===== config.mk =====
export PLATFORM = ihp-sg13g2
export DESIGN_NAME = mem_block_mover_flat
export DESIGN_NICKNAME = d
export VERILOG_FILES = /design/src/rtl/mem_block_mover_if.sv /design/src/rtl/mem_block_mover.sv /design/src/flat_wrapper.sv
export SDC_FILE = /design/constraint.sdc
export NUM_CORES = 1
export LEC_CHECK = 0
export ABC_AREA = 1
export BUFFER_PORTS_ARGS = -buffer_cell sg13g2_buf_2
export CAP_MARGIN = 5
export CORE_ASPECT_RATIO = 0.75
export CORE_MARGIN = 20
export CORE_UTILIZATION = 40
export CTS_CLUSTER_DIAMETER = 30
export DETAILED_ROUTE_END_ITERATION = 10
export MAX_ROUTING_LAYER = Metal4
export SLEW_MARGIN = 20
export SYNTH_ARGS = -nofsm -noshare
export SYNTH_HDL_FRONTEND = slang
export SYNTH_SLANG_ARGS = --single-unit

===== constraint.sdc =====
create_clock -name CLK -period 3.1 [get_ports CLK]
set_clock_uncertainty 0.1 [all_clocks]
set_input_delay 0.31 -clock CLK [delete_from_list [all_inputs] [get_ports CLK]]
set_output_delay 0.31 -clock CLK [all_outputs]
set_load 0.03 [all_outputs]

===== src/rtl/mem_block_mover_if.sv =====
// mem_block_mover_if
//   Bundles the command port (control unit side) and the data_memory port
//   of mem_block_mover.
//
//   Command handshake: Start is a one-cycle strobe that is taken only while
//   Busy is low. The operands (Fill, SrcAddr, DstAddr, Len, FillValue) are
//   captured on that same edge. Busy then stays high until the command
//   finishes or is aborted. Done pulses for one cycle on normal completion
//   only. Abort is honoured only while a transfer is in flight.
//
//   Memory port: a write happens on the rising clock edge when
//   MemWriteEnable is high. ReadData is a combinational function of Address.
//
//   Modports:
//     master - the engine (drives Address/WriteData/MemWriteEnable and status)
//     slave  - control unit plus data_memory (drives commands and ReadData)
interface mem_block_mover_if #(
  parameter int ADDR_WIDTH = 8,
  parameter int DATA_WIDTH = 8
);
  // command side
  logic                  Start;
  logic                  Fill;
  logic [ADDR_WIDTH-1:0] SrcAddr;
  logic [ADDR_WIDTH-1:0] DstAddr;
  logic [ADDR_WIDTH-1:0] Len;
  logic [DATA_WIDTH-1:0] FillValue;
  logic                  Abort;
  logic                  Busy;
  logic                  Done;
  logic [ADDR_WIDTH-1:0] Count;
  // data_memory side
  logic [ADDR_WIDTH-1:0] Address;
  logic [DATA_WIDTH-1:0] WriteData;
  logic                  MemWriteEnable;
  logic [DATA_WIDTH-1:0] ReadData;

  modport master (
    input  Start, Fill, SrcAddr, DstAddr, Len, FillValue, Abort, ReadData,
    output Address, WriteData, MemWriteEnable, Busy, Done, Count
  );

  modport slave (
    output Start, Fill, SrcAddr, DstAddr, Len, FillValue, Abort, ReadData,
    input  Address, WriteData, MemWriteEnable, Busy, Done, Count
  );
endinterface


===== src/rtl/mem_block_mover.sv =====
// mem_block_mover
//   Block copy / fill engine for the data_memory port. Each command either
//   copies Len bytes from SrcAddr to DstAddr (READ then WRITE per byte) or
//   fills Len bytes at DstAddr with FillValue (one WRITE per byte).
//   Addresses wrap modulo 2^ADDR_WIDTH. Copies run in ascending order, so an
//   overlapping destination above the source propagates bytes forward.
//
//   Ports:
//     CLK, RST  - clock and asynchronous active-high reset
//     bus       - mem_block_mover_if.master (command + data_memory port)
//     DbgState  - current FSM state (IDLE=0, READ=1, WRITE=2, DONE=3)
module mem_block_mover #(
  parameter int ADDR_WIDTH = 8,
  parameter int DATA_WIDTH = 8
) (
  input  logic              CLK,
  input  logic              RST,
  mem_block_mover_if.master bus,
  output logic [1:0]        DbgState
);

  localparam logic [1:0] IDLE  = 2'd0;
  localparam logic [1:0] READ  = 2'd1;
  localparam logic [1:0] WRITE = 2'd2;
  localparam logic [1:0] DONE  = 2'd3;

  logic [1:0]            state;
  logic                  fillMode;
  logic [ADDR_WIDTH-1:0] srcBase;
  logic [ADDR_WIDTH-1:0] dstBase;
  logic [ADDR_WIDTH-1:0] lenReg;
  logic [DATA_WIDTH-1:0] fillValue;
  logic [DATA_WIDTH-1:0] dataBuf;
  // Bytes written so far. It doubles as the byte index, because both are
  // cleared on Start and advance together on every WRITE edge.
  logic [ADDR_WIDTH-1:0] count;
  logic [ADDR_WIDTH-1:0] countNext;

  assign countNext = count + ADDR_WIDTH'(1);

  always_ff @(posedge CLK or posedge RST) begin
    if (RST) begin
      state     <= IDLE;
      fillMode  <= 1'b0;
      srcBase   <= '0;
      dstBase   <= '0;
      lenReg    <= '0;
      fillValue <= '0;
      dataBuf   <= '0;
      count     <= '0;
    end else begin
      case (state)
        IDLE: begin
          if (bus.Start) begin
            fillMode  <= bus.Fill;
            srcBase   <= bus.SrcAddr;
            dstBase   <= bus.DstAddr;
            lenReg    <= bus.Len;
            fillValue <= bus.FillValue;
            count     <= '0;
            if (bus.Len == '0) begin
              state <= DONE;
            end else if (bus.Fill) begin
              state <= WRITE;
            end else begin
              state <= READ;
            end
          end
        end
        READ: begin
          if (bus.Abort) begin
            state <= IDLE;
          end else begin
            dataBuf <= bus.ReadData;
            state   <= WRITE;
          end
        end
        WRITE: begin
          // The byte presented this cycle is written on this edge even when
          // aborting, so it is always counted.
          count <= countNext;
          if (bus.Abort) begin
            state <= IDLE;
          end else if (countNext == lenReg) begin
            state <= DONE;
          end else if (fillMode) begin
            state <= WRITE;
          end else begin
            state <= READ;
          end
        end
        default: begin
          state <= IDLE;
        end
      endcase
    end
  end

  // Memory port decoded from state and registers only. Because state resets
  // asynchronously, MemWriteEnable drops as soon as RST rises, which
  // suppresses a write that is in progress.
  always_comb begin
    bus.Address        = '0;
    bus.WriteData      = '0;
    bus.MemWriteEnable = 1'b0;
    case (state)
      READ: begin
        bus.Address = srcBase + count;
      end
      WRITE: begin
        bus.Address        = dstBase + count;
        bus.WriteData      = fillMode ? fillValue : dataBuf;
        bus.MemWriteEnable = 1'b1;
      end
      default: begin
      end
    endcase
  end

  assign bus.Busy  = (state != IDLE);
  assign bus.Done  = (state == DONE);
  assign bus.Count = count;
  assign DbgState  = state;

endmodule

===== src/flat_wrapper.sv =====
// flat-port wrapper written by rule: the top's interface ports become plain ports
module mem_block_mover_flat 
#(
  parameter int ADDR_WIDTH = 8,
  parameter int DATA_WIDTH = 8
)
  (CLK, RST, DbgState, bus_Start, bus_Fill, bus_SrcAddr, bus_DstAddr, bus_Len, bus_FillValue, bus_Abort, bus_ReadData, bus_Address, bus_WriteData, bus_MemWriteEnable, bus_Busy, bus_Done, bus_Count);
  mem_block_mover_if #(.ADDR_WIDTH(ADDR_WIDTH), .DATA_WIDTH(DATA_WIDTH)) bus_i ();
  input  logic CLK;
  input  logic RST;
  output logic [1:0] DbgState;
  input wire logic [$bits(bus_i.Start)-1:0] bus_Start;
  input wire logic [$bits(bus_i.Fill)-1:0] bus_Fill;
  input wire logic [$bits(bus_i.SrcAddr)-1:0] bus_SrcAddr;
  input wire logic [$bits(bus_i.DstAddr)-1:0] bus_DstAddr;
  input wire logic [$bits(bus_i.Len)-1:0] bus_Len;
  input wire logic [$bits(bus_i.FillValue)-1:0] bus_FillValue;
  input wire logic [$bits(bus_i.Abort)-1:0] bus_Abort;
  input wire logic [$bits(bus_i.ReadData)-1:0] bus_ReadData;
  output wire logic [$bits(bus_i.Address)-1:0] bus_Address;
  output wire logic [$bits(bus_i.WriteData)-1:0] bus_WriteData;
  output wire logic [$bits(bus_i.MemWriteEnable)-1:0] bus_MemWriteEnable;
  output wire logic [$bits(bus_i.Busy)-1:0] bus_Busy;
  output wire logic [$bits(bus_i.Done)-1:0] bus_Done;
  output wire logic [$bits(bus_i.Count)-1:0] bus_Count;
  assign bus_i.Start = bus_Start;
  assign bus_i.Fill = bus_Fill;
  assign bus_i.SrcAddr = bus_SrcAddr;
  assign bus_i.DstAddr = bus_DstAddr;
  assign bus_i.Len = bus_Len;
  assign bus_i.FillValue = bus_FillValue;
  assign bus_i.Abort = bus_Abort;
  assign bus_i.ReadData = bus_ReadData;
  assign bus_Address = bus_i.Address;
  assign bus_WriteData = bus_i.WriteData;
  assign bus_MemWriteEnable = bus_i.MemWriteEnable;
  assign bus_Busy = bus_i.Busy;
  assign bus_Done = bus_i.Done;
  assign bus_Count = bus_i.Count;
  mem_block_mover #(.ADDR_WIDTH(ADDR_WIDTH), .DATA_WIDTH(DATA_WIDTH)) u_core (.CLK(CLK), .RST(RST), .bus(bus_i), .DbgState(DbgState));
endmodule

# --- After elaboration in Yosys (flattened, before gate mapping) ---
# Index checks and enable logic that the tools add are counted.
op_classes:
  eq_ne: 5
  n_reduce_logical: 7
  addsub: 3
  mux: 14
  n_bitwise: 1
ops:
  columns: ["cell", "n"]
  rows:
  - ["8-bit case mux with 2 select lines", 2]
  - ["8-bit two-way mux", 3]
  - ["8-bit adder", 2]
  - ["2-bit two-way mux", 7]
  - ["8-bit by 1-bit adder with 8-bit output (second input constant)", 1]
  - ["8-bit == test", 1]
  - ["8-bit zero test", 1]
  - ["2-bit case mux with 3 select lines", 1]
  - ["2-bit AND reduction", 3]
  - ["2-bit == test (second input constant)", 2]
  - ["2-bit nonzero test", 2]
  - ["2-bit by 1-bit == test with 1-bit output (second input constant)", 1]
  - ["2-bit zero test", 1]
  - ["2-bit inequality test (second input constant)", 1]
  - ["1-bit two-way mux", 1]
  - ["1-bit inverter", 1]
word_totals:
  regBits: 51
  input_bits: 45
  output_inout_bits: 29

# --- Longest topological paths before layout ---
# Gate-level depths: netlist of run 1.
logic_depth:
  word_depth: 5
  ltp_mapped: 17

# --- Worst setup path after synthesis of run 1 ---
# No wires, ideal clock.
synth_path:
  kind: "flip-flop to output port"
  startpoint: "register u_core.state[1], in the netlist u_core.DbgState[1]"
  endpoint: "output bus_Address[6]"
  t_arrival_ps: 1433
  t_required_ps: 2690
  path_slack_ps: 1257
  path_stages_with_launch: 14
  cell_sequence: "dfrbpq_1 -> nand2_2 -> o21ai_1 -> xor2_1 -> nand2_1 -> nand2_2 -> nand2_2 -> nand2_2 -> nand2_2 -> nand2_2 -> nand2_2 -> nand2_1 -> xor2_1 -> nor2_1"
synth_between:
  elab_chain_len: 2
synth_rtl:
  columns: ["element", "line", "text"]
  rows:
  - ["from (decl)", "mem_block_mover.sv:27", "logic [1:0] state;"]
  - ["from (signal assigned)", "mem_block_mover.sv:43", "state <= IDLE;"]
  - ["from (signal assigned)", "mem_block_mover.sv:62", "state <= DONE;"]
  - ["from (signal assigned)", "mem_block_mover.sv:64", "state <= WRITE;"]
  - ["2-bit == test / 2-bit by 1-bit == test with 1-bit output (equally long branches)", "mem_block_mover.sv:106", "case (state)"]
  - ["8-bit case mux with 2 select lines (*)", "mem_block_mover.sv:106", null]
  - ["to (decl)", "flat_wrapper.sv:20", "output wire logic [$bits(bus_i.Address)-1:0] bus_Address;"]
# Every way passes the cells marked *; elsewhere a longest branch is shown, timed or not.

# --- Worst setup path after layout of run 1 ---
layout_path:
  startpoint: "register u_core.state[0], in the netlist u_core.DbgState[0]"
  endpoint: "output bus_Address[7]"
# Same word-level chain as after synthesis.

==> flow_summary.ini, run 1 <==
[cts]
path_clk_slew_ps = 50
insertion_delay_ps = 230
cts_resized = 0
post-cts-setup-buffers = 0
clockRootBuffer = buf_4
clk_path_buf_depth = 2
clock-sinks = 51
cts_hold_buf = 0
numCtsBuffers = 9
ctsHtreeMaxLevel = 3
cts_tree = built

[critical_path]
rrSetupSlack_ps = 1310
cp-end-kind = output pin
critPathMaxFanout = 7
critPathArrivalTime_ps = 1890
slowest_stage = dfrbpq_1
worstSetupPathType = flip-flop to output pin
cp_cell_sequence = inv_4 > nand2_2 > buf_1 > nand2_1 > nand2_1 > nand2_1 > o21ai_1 > nand2_1 > nand2_2 > nand2_2 > nand2_2 > nand2_2 > nand2_2 > nand2_2 > nand3_1 > nand2_1 > nand2b_1 > nor2b_2 > buf_2
crit_required_ps = 2690
cpMostUsedCell = nand2_2
startpoint_type = flip-flop
slowest_delay_ps = 250

[floorplan]
taps = 0
rows = 24
die_w_um = 166.5
fp.dieH_um = 134.9
io_pins = 74
die_area_um2 = 22460
core_area_um2 = 11450
initial_core_util_pct = 41.94

[power]
pwr-share-clk_pct = 9.6
p_per_area_nw_per_um2 = 465.9
power.leakage_nw = 385.2
combinationalPowerShare_pct = 37.8
p_seq_share_pct = 52.6
vdd_drop_max_v = 0.004850
netSwitchingFraction_pct = 31.01
p_int_mw = 1.823
switching_power_mw = 0.8193

[synthesis]
syn_area_per_cell_um2 = 17.21
seq_area_frac_synth_pct = 52.02
synth_area_leaders = dfrbpq_1 52%, mux2_1 12%, nand2_1 5.6%, o21ai_1 4.7%, a21oi_1 4.2%
synthesis.area_um2 = 4803
syn_nets = 324
synthDistinctLibCells = 26
synthCells = 279
yosysTopAreaCell = dfrbpq_1
synth_seq_cells = 51
synth_warnings = 1
synth_top_area_share_pct = 52.02

[detailed_routing]
num_vias = 2120
via_per_inst = 5.653
metal2Wirelength_mm = 5.081
drt-wirelength-per-cell_um = 25.05
drc = 0
drtIter0Drc = 78
top_layer_used = Metal4
postRouteWirelength_mm = 9.392
metal4_length_um = 68
drtAntennaViolNets = 0
wl_metal3_mm = 4.242
drt-pass1-iter-count = 5

[sta]
worst_pin_slew_ps = 326.5
drv_fanout = 0
timing.fmax_mhz = 435.7
setup_viol = 0
slew_headroom_pct = 86.98
hold_viol_final = 0
final_max_slew_viol_count = 0
rsz0062_at_grt = no
fin_tns_setup_ps = 0
fin_crit_sh_pct = 74.04
fin_crit_ps = 2295

[finish]
final_cell_mix = 73 x buf_2, 51 x dfrbpq_1, 37 x nand2_1
antenna_cells = 0
syn_to_final_growth_pct = 18.10
design_area_um2 = 5672
final_nets = 417
layout_commonest_cell = buf_2
final_core_util_pct = 49.52
drive_gt1_share_pct = 24.53

[placed_design]
place_congestion = 0.6340
hpwl_mm = 7.786
portBuffers = 73
placed_cell_area_um2 = 5514

[min_path]
hold_class = input pin to flip-flop

[job]
maxCapViolCount = 0

[grt]
track_usage_pct = 8.180
grt_pass1_vias = 2292
grt_remaining_overflow = 0
grt_pass1_wl_mm = 14.52
antenna_found_initial = 0
grt_max_degree = 9

[outcome]
status = finished, final reports clean
-- through the flow --
stage	worst slack, ps	cells	hold WS, ps	power (mW)
global placement	1176	361	188.1	2.396
detailed placement	1048	361	188.5	2.414
CTS	778.2	375	143.7	2.669
global route	570.8	375	127.7	2.794
finish	804.6	375	157.3	2.642
floorplan	1257	279	169.6	2.124
-- cells in the mapped netlist (all sizes together) --
master and count:
nand2 44, nor2 18, or2 1, nand2b 4, and3 1, mux2 33, nand4 2, a21oi 22
inv 28, nand3 8, nor4 3, dfrbpq 51, o21ai 25, xnor2 11, xor2 6, a21o 1
a22oi 3, nor3 2, and2 1, nor2b 5, buf 10
-- flip-flops by register name, summed over array words and instances (netlist names) --
| name | count |
|---|---|
| u_core.fillMode | 1 |
| u_core.dataBuf | 8 |
| u_core.dstBase | 8 |
| u_core.lenReg | 8 |
| u_core.bus.Count | 8 |
| u_core.DbgState | 2 |
| u_core.srcBase | 8 |
| u_core.fillValue | 8 |
-- final cells by class --
class	instances	area (µm²)
sequential	51	2498
inverter	28	157.9
timing repair buffer	92	800.2
clock inverter	5	27.22
clock buffer	9	130.6
multi-input combinational	190	2058
fill	691	5781
-- layer usage --
layer,vias to the layer above,global-route usage [%]
Metal3,23,9.382
Metal2,943,14.72
Metal1,1154,-
Metal5,-,-
Metal4,0,0
-- path summary, 6_finish.rpt --
kind                                startpoint             endpoint  depth (start not counted)
max                         u_core.DbgState[0]       bus_Address[7]                         19
min reg2reg                u_core.fillValue[3]  u_core.fillValue[3]                          2
min                           bus_FillValue[6]  u_core.fillValue[6]                          3
max in group asynchronous                  RST    u_core.dstBase[0]                          5
max reg2reg                u_core.bus.Count[0]   u_core.DbgState[1]                         10
min in group asynchronous                  RST    u_core.dataBuf[0]                          2
-- power by group through the flow --
stage | combinational [mW] | sequential (mW) | clock (mW)
3_5_place_dp | 1.01 | 1.41 | 0
3_3_place_gp | 0.990 | 1.41 | 0
4_1_cts | 1.01 | 1.40 | 0.261
2_1_floorplan | 0.731 | 1.39 | 0
6_report | 1.00 | 1.39 | 0.253
5_1_grt | 1.10 | 1.41 | 0.282
-- kinds of logic after synthesis --
kind of cell | synth area share [%]
compound gates | 9.820
mux | 12.47
simple gates | 15.41
xor+xnor | 5.138
flops | 52.02
buf+inv | 5.138
-- critical path: cells and delay by family, from the launching register on --
family,cells,cell delay (ps)
compound gates,1,130
buf+inv,3,340
flops,1,250
simple gates,15,890
Note: power is estimated with default switching activity, not from simulation.
==> inputs of run 2 (changes only) <==
==> constraint.sdc (replaced) <==
create_clock -name CLK -period 2.3 [get_ports CLK]
set_clock_uncertainty 0.1 [all_clocks]
set_input_delay 0.23 -clock CLK [delete_from_list [all_inputs] [get_ports CLK]]
set_output_delay 0.23 -clock CLK [all_outputs]
set_load 0.03 [all_outputs]
==> run 2 against run 1 <==
  * Setup slack got worse by 610 ps
  * Clock power up 37%
  * First-iteration DRC count up 15%
  * Flip-flop and latch count unchanged
  * Sequential power rose by 36%
  * Global-route usage increased by 0.30 points
  * Sequential share of layout area decreased by 0.15 points
  * Register-to-register slack worse by 770 ps
  * Final area increased by 0.48%
  * Non-clock buffer count rose by 3
  * Cell count grew 0.80%
  * Combinational power up 35%
==> flow_summary.ini, run 2 (same netlist as run 1, synthesis figures left out) <==
[finish]
drive_gt1_share_pct = 25.13
layout_commonest_cell = buf_2
antenna_cells = 0
final_nets = 420
syn_to_final_growth_pct = 18.66
final_cell_mix = 74 x buf_2, 49 x dfrbpq_1, 37 x nand2_1
design_area_um2 = 5699
nFillCells = 692

[cts]
numCtsBuffers = 9
clockRootBuffer = buf_4
cts_tree = built
clock-sinks = 51
path_clk_slew_ps = 50
ctsHtreeMaxLevel = 3
clk_path_buf_depth = 2
insertion_delay_ps = 230

[sta]
worst_pin_slew_ps = 306.4
setup_viol = 0
hold_viol_final = 0
drv_fanout = 0
fin_tns_setup_ps = 0
timing.fmax_mhz = 474.2
slew_headroom_pct = 87.78
rsz0062_at_grt = no
fin_crit_ps = 2109
fin_crit_sh_pct = 91.68
final_max_slew_viol_count = 0
whs_ps = 67.80

[floorplan]
fp.dieH_um = 134.9
die_w_um = 166.5
rows = 24
taps = 0
die_area_um2 = 22460
initial_core_util_pct = 41.94
core_area_um2 = 11450
io_pins = 74

[power]
p_per_area_nw_per_um2 = 629.5
vdd_drop_max_v = 0.008879
p_seq_share_pct = 52.6
power.leakage_nw = 385.0
netSwitchingFraction_pct = 31.32
p_int_mw = 2.464
pwr-share-clk_pct = 9.7
combinationalPowerShare_pct = 37.8
switching_power_mw = 1.123

[critical_path]
startpoint_type = flip-flop
critPathMaxFanout = 8
cp-end-kind = output pin
worstSetupPathType = flip-flop to output pin
critPathArrivalTime_ps = 1780
crit_required_ps = 1970

[detailed_routing]
wl_metal3_mm = 4.324
metal2Wirelength_mm = 5.330
drt-pass1-iter-count = 4
drc = 0
top_layer_used = Metal4
via_per_inst = 5.532
drt-wirelength-per-cell_um = 25.77
num_vias = 2091
metal4_length_um = 84
postRouteWirelength_mm = 9.740
drtAntennaViolNets = 0
drtIter0Drc = 90

[grt]
grt_pass1_vias = 2300
grt_max_degree = 9
antenna_found_initial = 0
grt_remaining_overflow = 0
track_usage_pct = 8.478
grt_pass1_wl_mm = 15.01

[min_path]
hold_class = input pin to flip-flop

[placed_design]
hpwl_mm = 7.949
portBuffers = 73
placed_cell_area_um2 = 5536
place_congestion = 0.6435

[job]
maxCapViolCount = 0

[outcome]
status = finished, final reports clean
-- run 2: cell count changes in the layout (fill, tap and decap cells not counted), sizes merged --
cell | before | now
buf | 101 | 104
-- run 2: power groups by stage --
stage | clock network (mW) | logic [mW] | registers, mW
after floorplan | 0 | 0.985 | 1.88
after global placement | 0 | 1.34 | 1.90
after detailed placement | 0 | 1.36 | 1.90
after CTS | 0.360 | 1.37 | 1.89
after global routing | 0.389 | 1.49 | 1.92
final | 0.346 | 1.35 | 1.89
-- run 2: per-stage QoR --
stage	setup slack (ps)	util, %	std cells	power (mW)
final	191.3	49.76	378	3.587
after global routing	16.18	49.76	378	3.797
after CTS	89.71	49.71	378	3.619
after detailed placement	369.7	48.34	364	3.265
after global placement	472.5	48.34	364	3.236
after floorplan	537.0	-	279	2.862
-- run 2: cell type report --
class	instances	area, µm²	share of cell area [%]
Clock buffer	9	130.6	2.292
Sequential cell	51	2502	43.90
Timing Repair Buffer	95	823.7	14.45
Multi-Input combinational cell	190	2058	36.10
Clock inverter	5	27.22	0.4776
Inverter	28	157.9	2.770
-- run 2: final timing paths --
path,start,to,slack (ps),cells after the start
hold / removal,bus_FillValue[0],u_core.fillValue[0],70,3
setup reg to reg,u_core.bus.Count[1],u_core.DbgState[1],540,9
hold reg to reg,u_core.fillValue[4],u_core.fillValue[4],200,2
min in group asynchronous,RST,u_core.fillValue[1],220,2
max in group asynchronous,RST,u_core.dstBase[0],1350,4
setup / recovery,u_core.DbgState[1],bus_Address[7],190,16
-- run 2: repair_timing --
action	CTS	global route
setup buffers	0	0
resized for setup	0	3
endpoints found under the setup margin	0	2
hold buffers	0	0
-- run 2: routing by layer --
| layer | GRT usage, % | up-vias |
|---|---|---|
| Metal1 | - | 1156 |
| Metal2 | 15.20 | 919 |
| Metal3 | 9.764 | 16 |
| Metal4 | 0 | 0 |
| Metal5 | - | - |
-- run 2: worst max-delay path, cell delays in order, from the launching register on --
cell and delay (ps):
dfrbpq_2 230, nand2_2 100, buf_2 130, o21ai_1 140, xor2_1 160, nand2_1 110, nand2_2 60, nand2_2 60
nand2_2 50, nand2_2 50, nand2_2 40, nand2_2 60, nand3_1 60, nand2_1 50, nand2b_1 40, nor2b_2 90
buf_2 110
==> inputs of run 3 (changes only) <==
--- a/config.mk
+++ b/config.mk
@@ -14,6 +14,7 @@
 export CTS_CLUSTER_DIAMETER = 30
 export DETAILED_ROUTE_END_ITERATION = 10
 export MAX_ROUTING_LAYER = Metal4
+export SETUP_SLACK_MARGIN = 0.4
 export SLEW_MARGIN = 20
 export SYNTH_ARGS = -nofsm -noshare
 export SYNTH_HDL_FRONTEND = slang
==> run 3 against run 2 <==
  * Cell count is 6.9% higher
  * Worst hold slack worse by 1.9 ps
  * Global-route usage is 0.41 points higher
  * Non-clock buffer count is 26 higher
  * Flip-flop and latch count stayed put
  * Die area stayed put
  * Clock-buffer cell count stayed put
  * Final area is 4.4% higher
  * Core utilization is 2.2 points higher
  * Critical endpoint unchanged
  * Largest power group unchanged
  * Highest routed layer unchanged
==> flow_summary.ini, run 3 (same netlist as run 1, synthesis figures left out) <==
[finish]
syn_to_final_growth_pct = 23.84
antenna_cells = 0
drive_gt1_share_pct = 25.50
layout_commonest_cell = buf_2
nFillCells = 685
final_core_util_pct = 51.93
seqCellArea_um2 = 2502
final_cell_mix = 73 x buf_2, 49 x dfrbpq_1, 45 x buf_1
final_nets = 446
multi_input_area_um2 = 2079

[grt]
grt_pass1_vias = 2414
track_usage_pct = 8.888
grt_remaining_overflow = 0
grt_pass1_wl_mm = 15.78
grt_max_degree = 9
antenna_found_initial = 0

[critical_path]
reg2reg_depth = 9
rrSetupSlack_ps = 590
startpoint_type = flip-flop
crit_required_ps = 1970
worstSetupPathType = flip-flop to output pin
critPathMaxFanout = 4
critPathArrivalTime_ps = 1750
r2r_end = u_core.DbgState[1]
cp-end-kind = output pin
r2r-start = u_core.bus.Count[1]

[detailed_routing]
metal4_length_um = 129
postRouteWirelength_mm = 10.28
via_per_inst = 5.601
drt-pass1-iter-count = 4
drt-wirelength-per-cell_um = 25.45
num_vias = 2263
drtAntennaViolNets = 0
drtIter0Drc = 115
wl_metal3_mm = 4.451
drc = 0
metal2Wirelength_mm = 5.700

[power]
p_per_area_nw_per_um2 = 632.0
netSwitchingFraction_pct = 31.77
pwr-share-clk_pct = 9.3
power.leakage_nw = 372.3
switching_power_mw = 1.194
combinationalPowerShare_pct = 40.7
p_seq_share_pct = 50.0
vdd_drop_max_v = 0.009780
p_int_mw = 2.565

[floorplan]
taps = 0
initial_core_util_pct = 41.94
die_area_um2 = 22460
die_w_um = 166.5
fp.dieH_um = 134.9
core_area_um2 = 11450
rows = 24
io_pins = 74

[cts]
path_clk_slew_ps = 50
ctsHtreeMaxLevel = 3
clockRootBuffer = buf_4
cts_hold_buf = 0
clock-sinks = 51
numCtsBuffers = 9
cts_tree = built
insertion_delay_ps = 240
clk_path_buf_depth = 2

[sta]
drv_fanout = 0
setup_viol = 0
slew_headroom_pct = 87.43
final_max_slew_viol_count = 0
fin_crit_sh_pct = 90.53
fin_crit_ps = 2082
worst_pin_slew_ps = 315.3
fin_tns_setup_ps = 0
timing.fmax_mhz = 480.3
setup_ws_ps = 217.8
rsz0062_at_grt = yes
hold_viol_final = 0

[min_path]
hold_depth = 3
hold_class = input pin to flip-flop
min_to = u_core.fillValue[0]
hp-start = bus_FillValue[0]

[placed_design]
place_congestion = 0.6435
portBuffers = 73
hpwl_mm = 7.949
post-place-ws_ps = 369.7

[outcome]
status = finished, final reports clean

[job]
maxCapViolCount = 0
[run 3: cell count changes in the layout (fill, tap and decap cells not counted), sizes merged]
cell | previous run | this run
buf | 104 | 130
[run 3: per-stage QoR]
stage / std cells / total power, mW / hold slack, ps / cell area, µm²
floorplan: 279 / 2.862 / 169.6 / 4803
global placement: 364 / 3.236 / 186.2 / 5536
detailed placement: 364 / 3.265 / 190.3 / 5536
CTS: 399 / 3.745 / 50.15 / 5899
global route: 404 / 3.975 / 38.69 / 5948
finish: 404 / 3.759 / 65.86 / 5948
[run 3: how the worst max path moves through the flow]
stage / start / to / slack, ps
floorplan: u_core.DbgState[1] / bus_Address[6] / 540
detailed placement: u_core.DbgState[1] / bus_Address[7] / 370
CTS: u_core.DbgState[0] / bus_Address[7] / 300
global route: u_core.DbgState[0] / bus_Address[3] / 80
global placement: u_core.DbgState[1] / bus_Address[7] / 470
finish: u_core.DbgState[0] / bus_Address[7] / 220
[run 3: final cells by class]
cell class                 instances  share of cell area, %
sequential                        51                  42.07
multi-input combinational        190                  34.96
timing repair buffer             121                  17.66
inverter                          28                  2.654
clock buffer                       9                  2.196
clock inverter                     5                 0.4576
[run 3: timing repair]
action                     4_1_cts  5_1_grt
resized for setup               10        4
setup buffers                   21        5
setup endpoints to repair        4        7
pin swaps                        4        5
[run 3: worst max-delay path, stage by stage (launching register included)]
cell and delay [ps]:
dfrbpq_2 200, inv_4 30, nand2_2 80, buf_8 90, o21ai_1 130, xor2_1 190, nand2_2 100, nand2_2 60
nand2_2 60, nand2_2 50, nand2_2 60, nand2_2 50, nand2_2 50, nand3_1 50, nand2_1 50, nand2b_1 40
nor2b_2 120, buf_8 100
[run 3: power by group through the flow]
stage / Combinational [mW] / Sequential [mW] / Clock, mW
2_1_floorplan: 0.985 / 1.88 / 0
3_3_place_gp: 1.34 / 1.90 / 0
3_5_place_dp: 1.36 / 1.90 / 0
4_1_cts: 1.50 / 1.88 / 0.360
5_1_grt: 1.67 / 1.91 / 0.389
6_report: 1.53 / 1.88 / 0.348
[run 3: layer usage]
| layer | track usage (%) | vias up | part of all wire (%) |
|---|---|---|---|
| Metal1 | - | 1212 | - |
| Metal2 | 16.31 | 1019 | 55 |
| Metal3 | 9.963 | 32 | 43 |
| Metal4 | 0 | 0 | 1.3 |
| Metal5 | - | - | 0 |
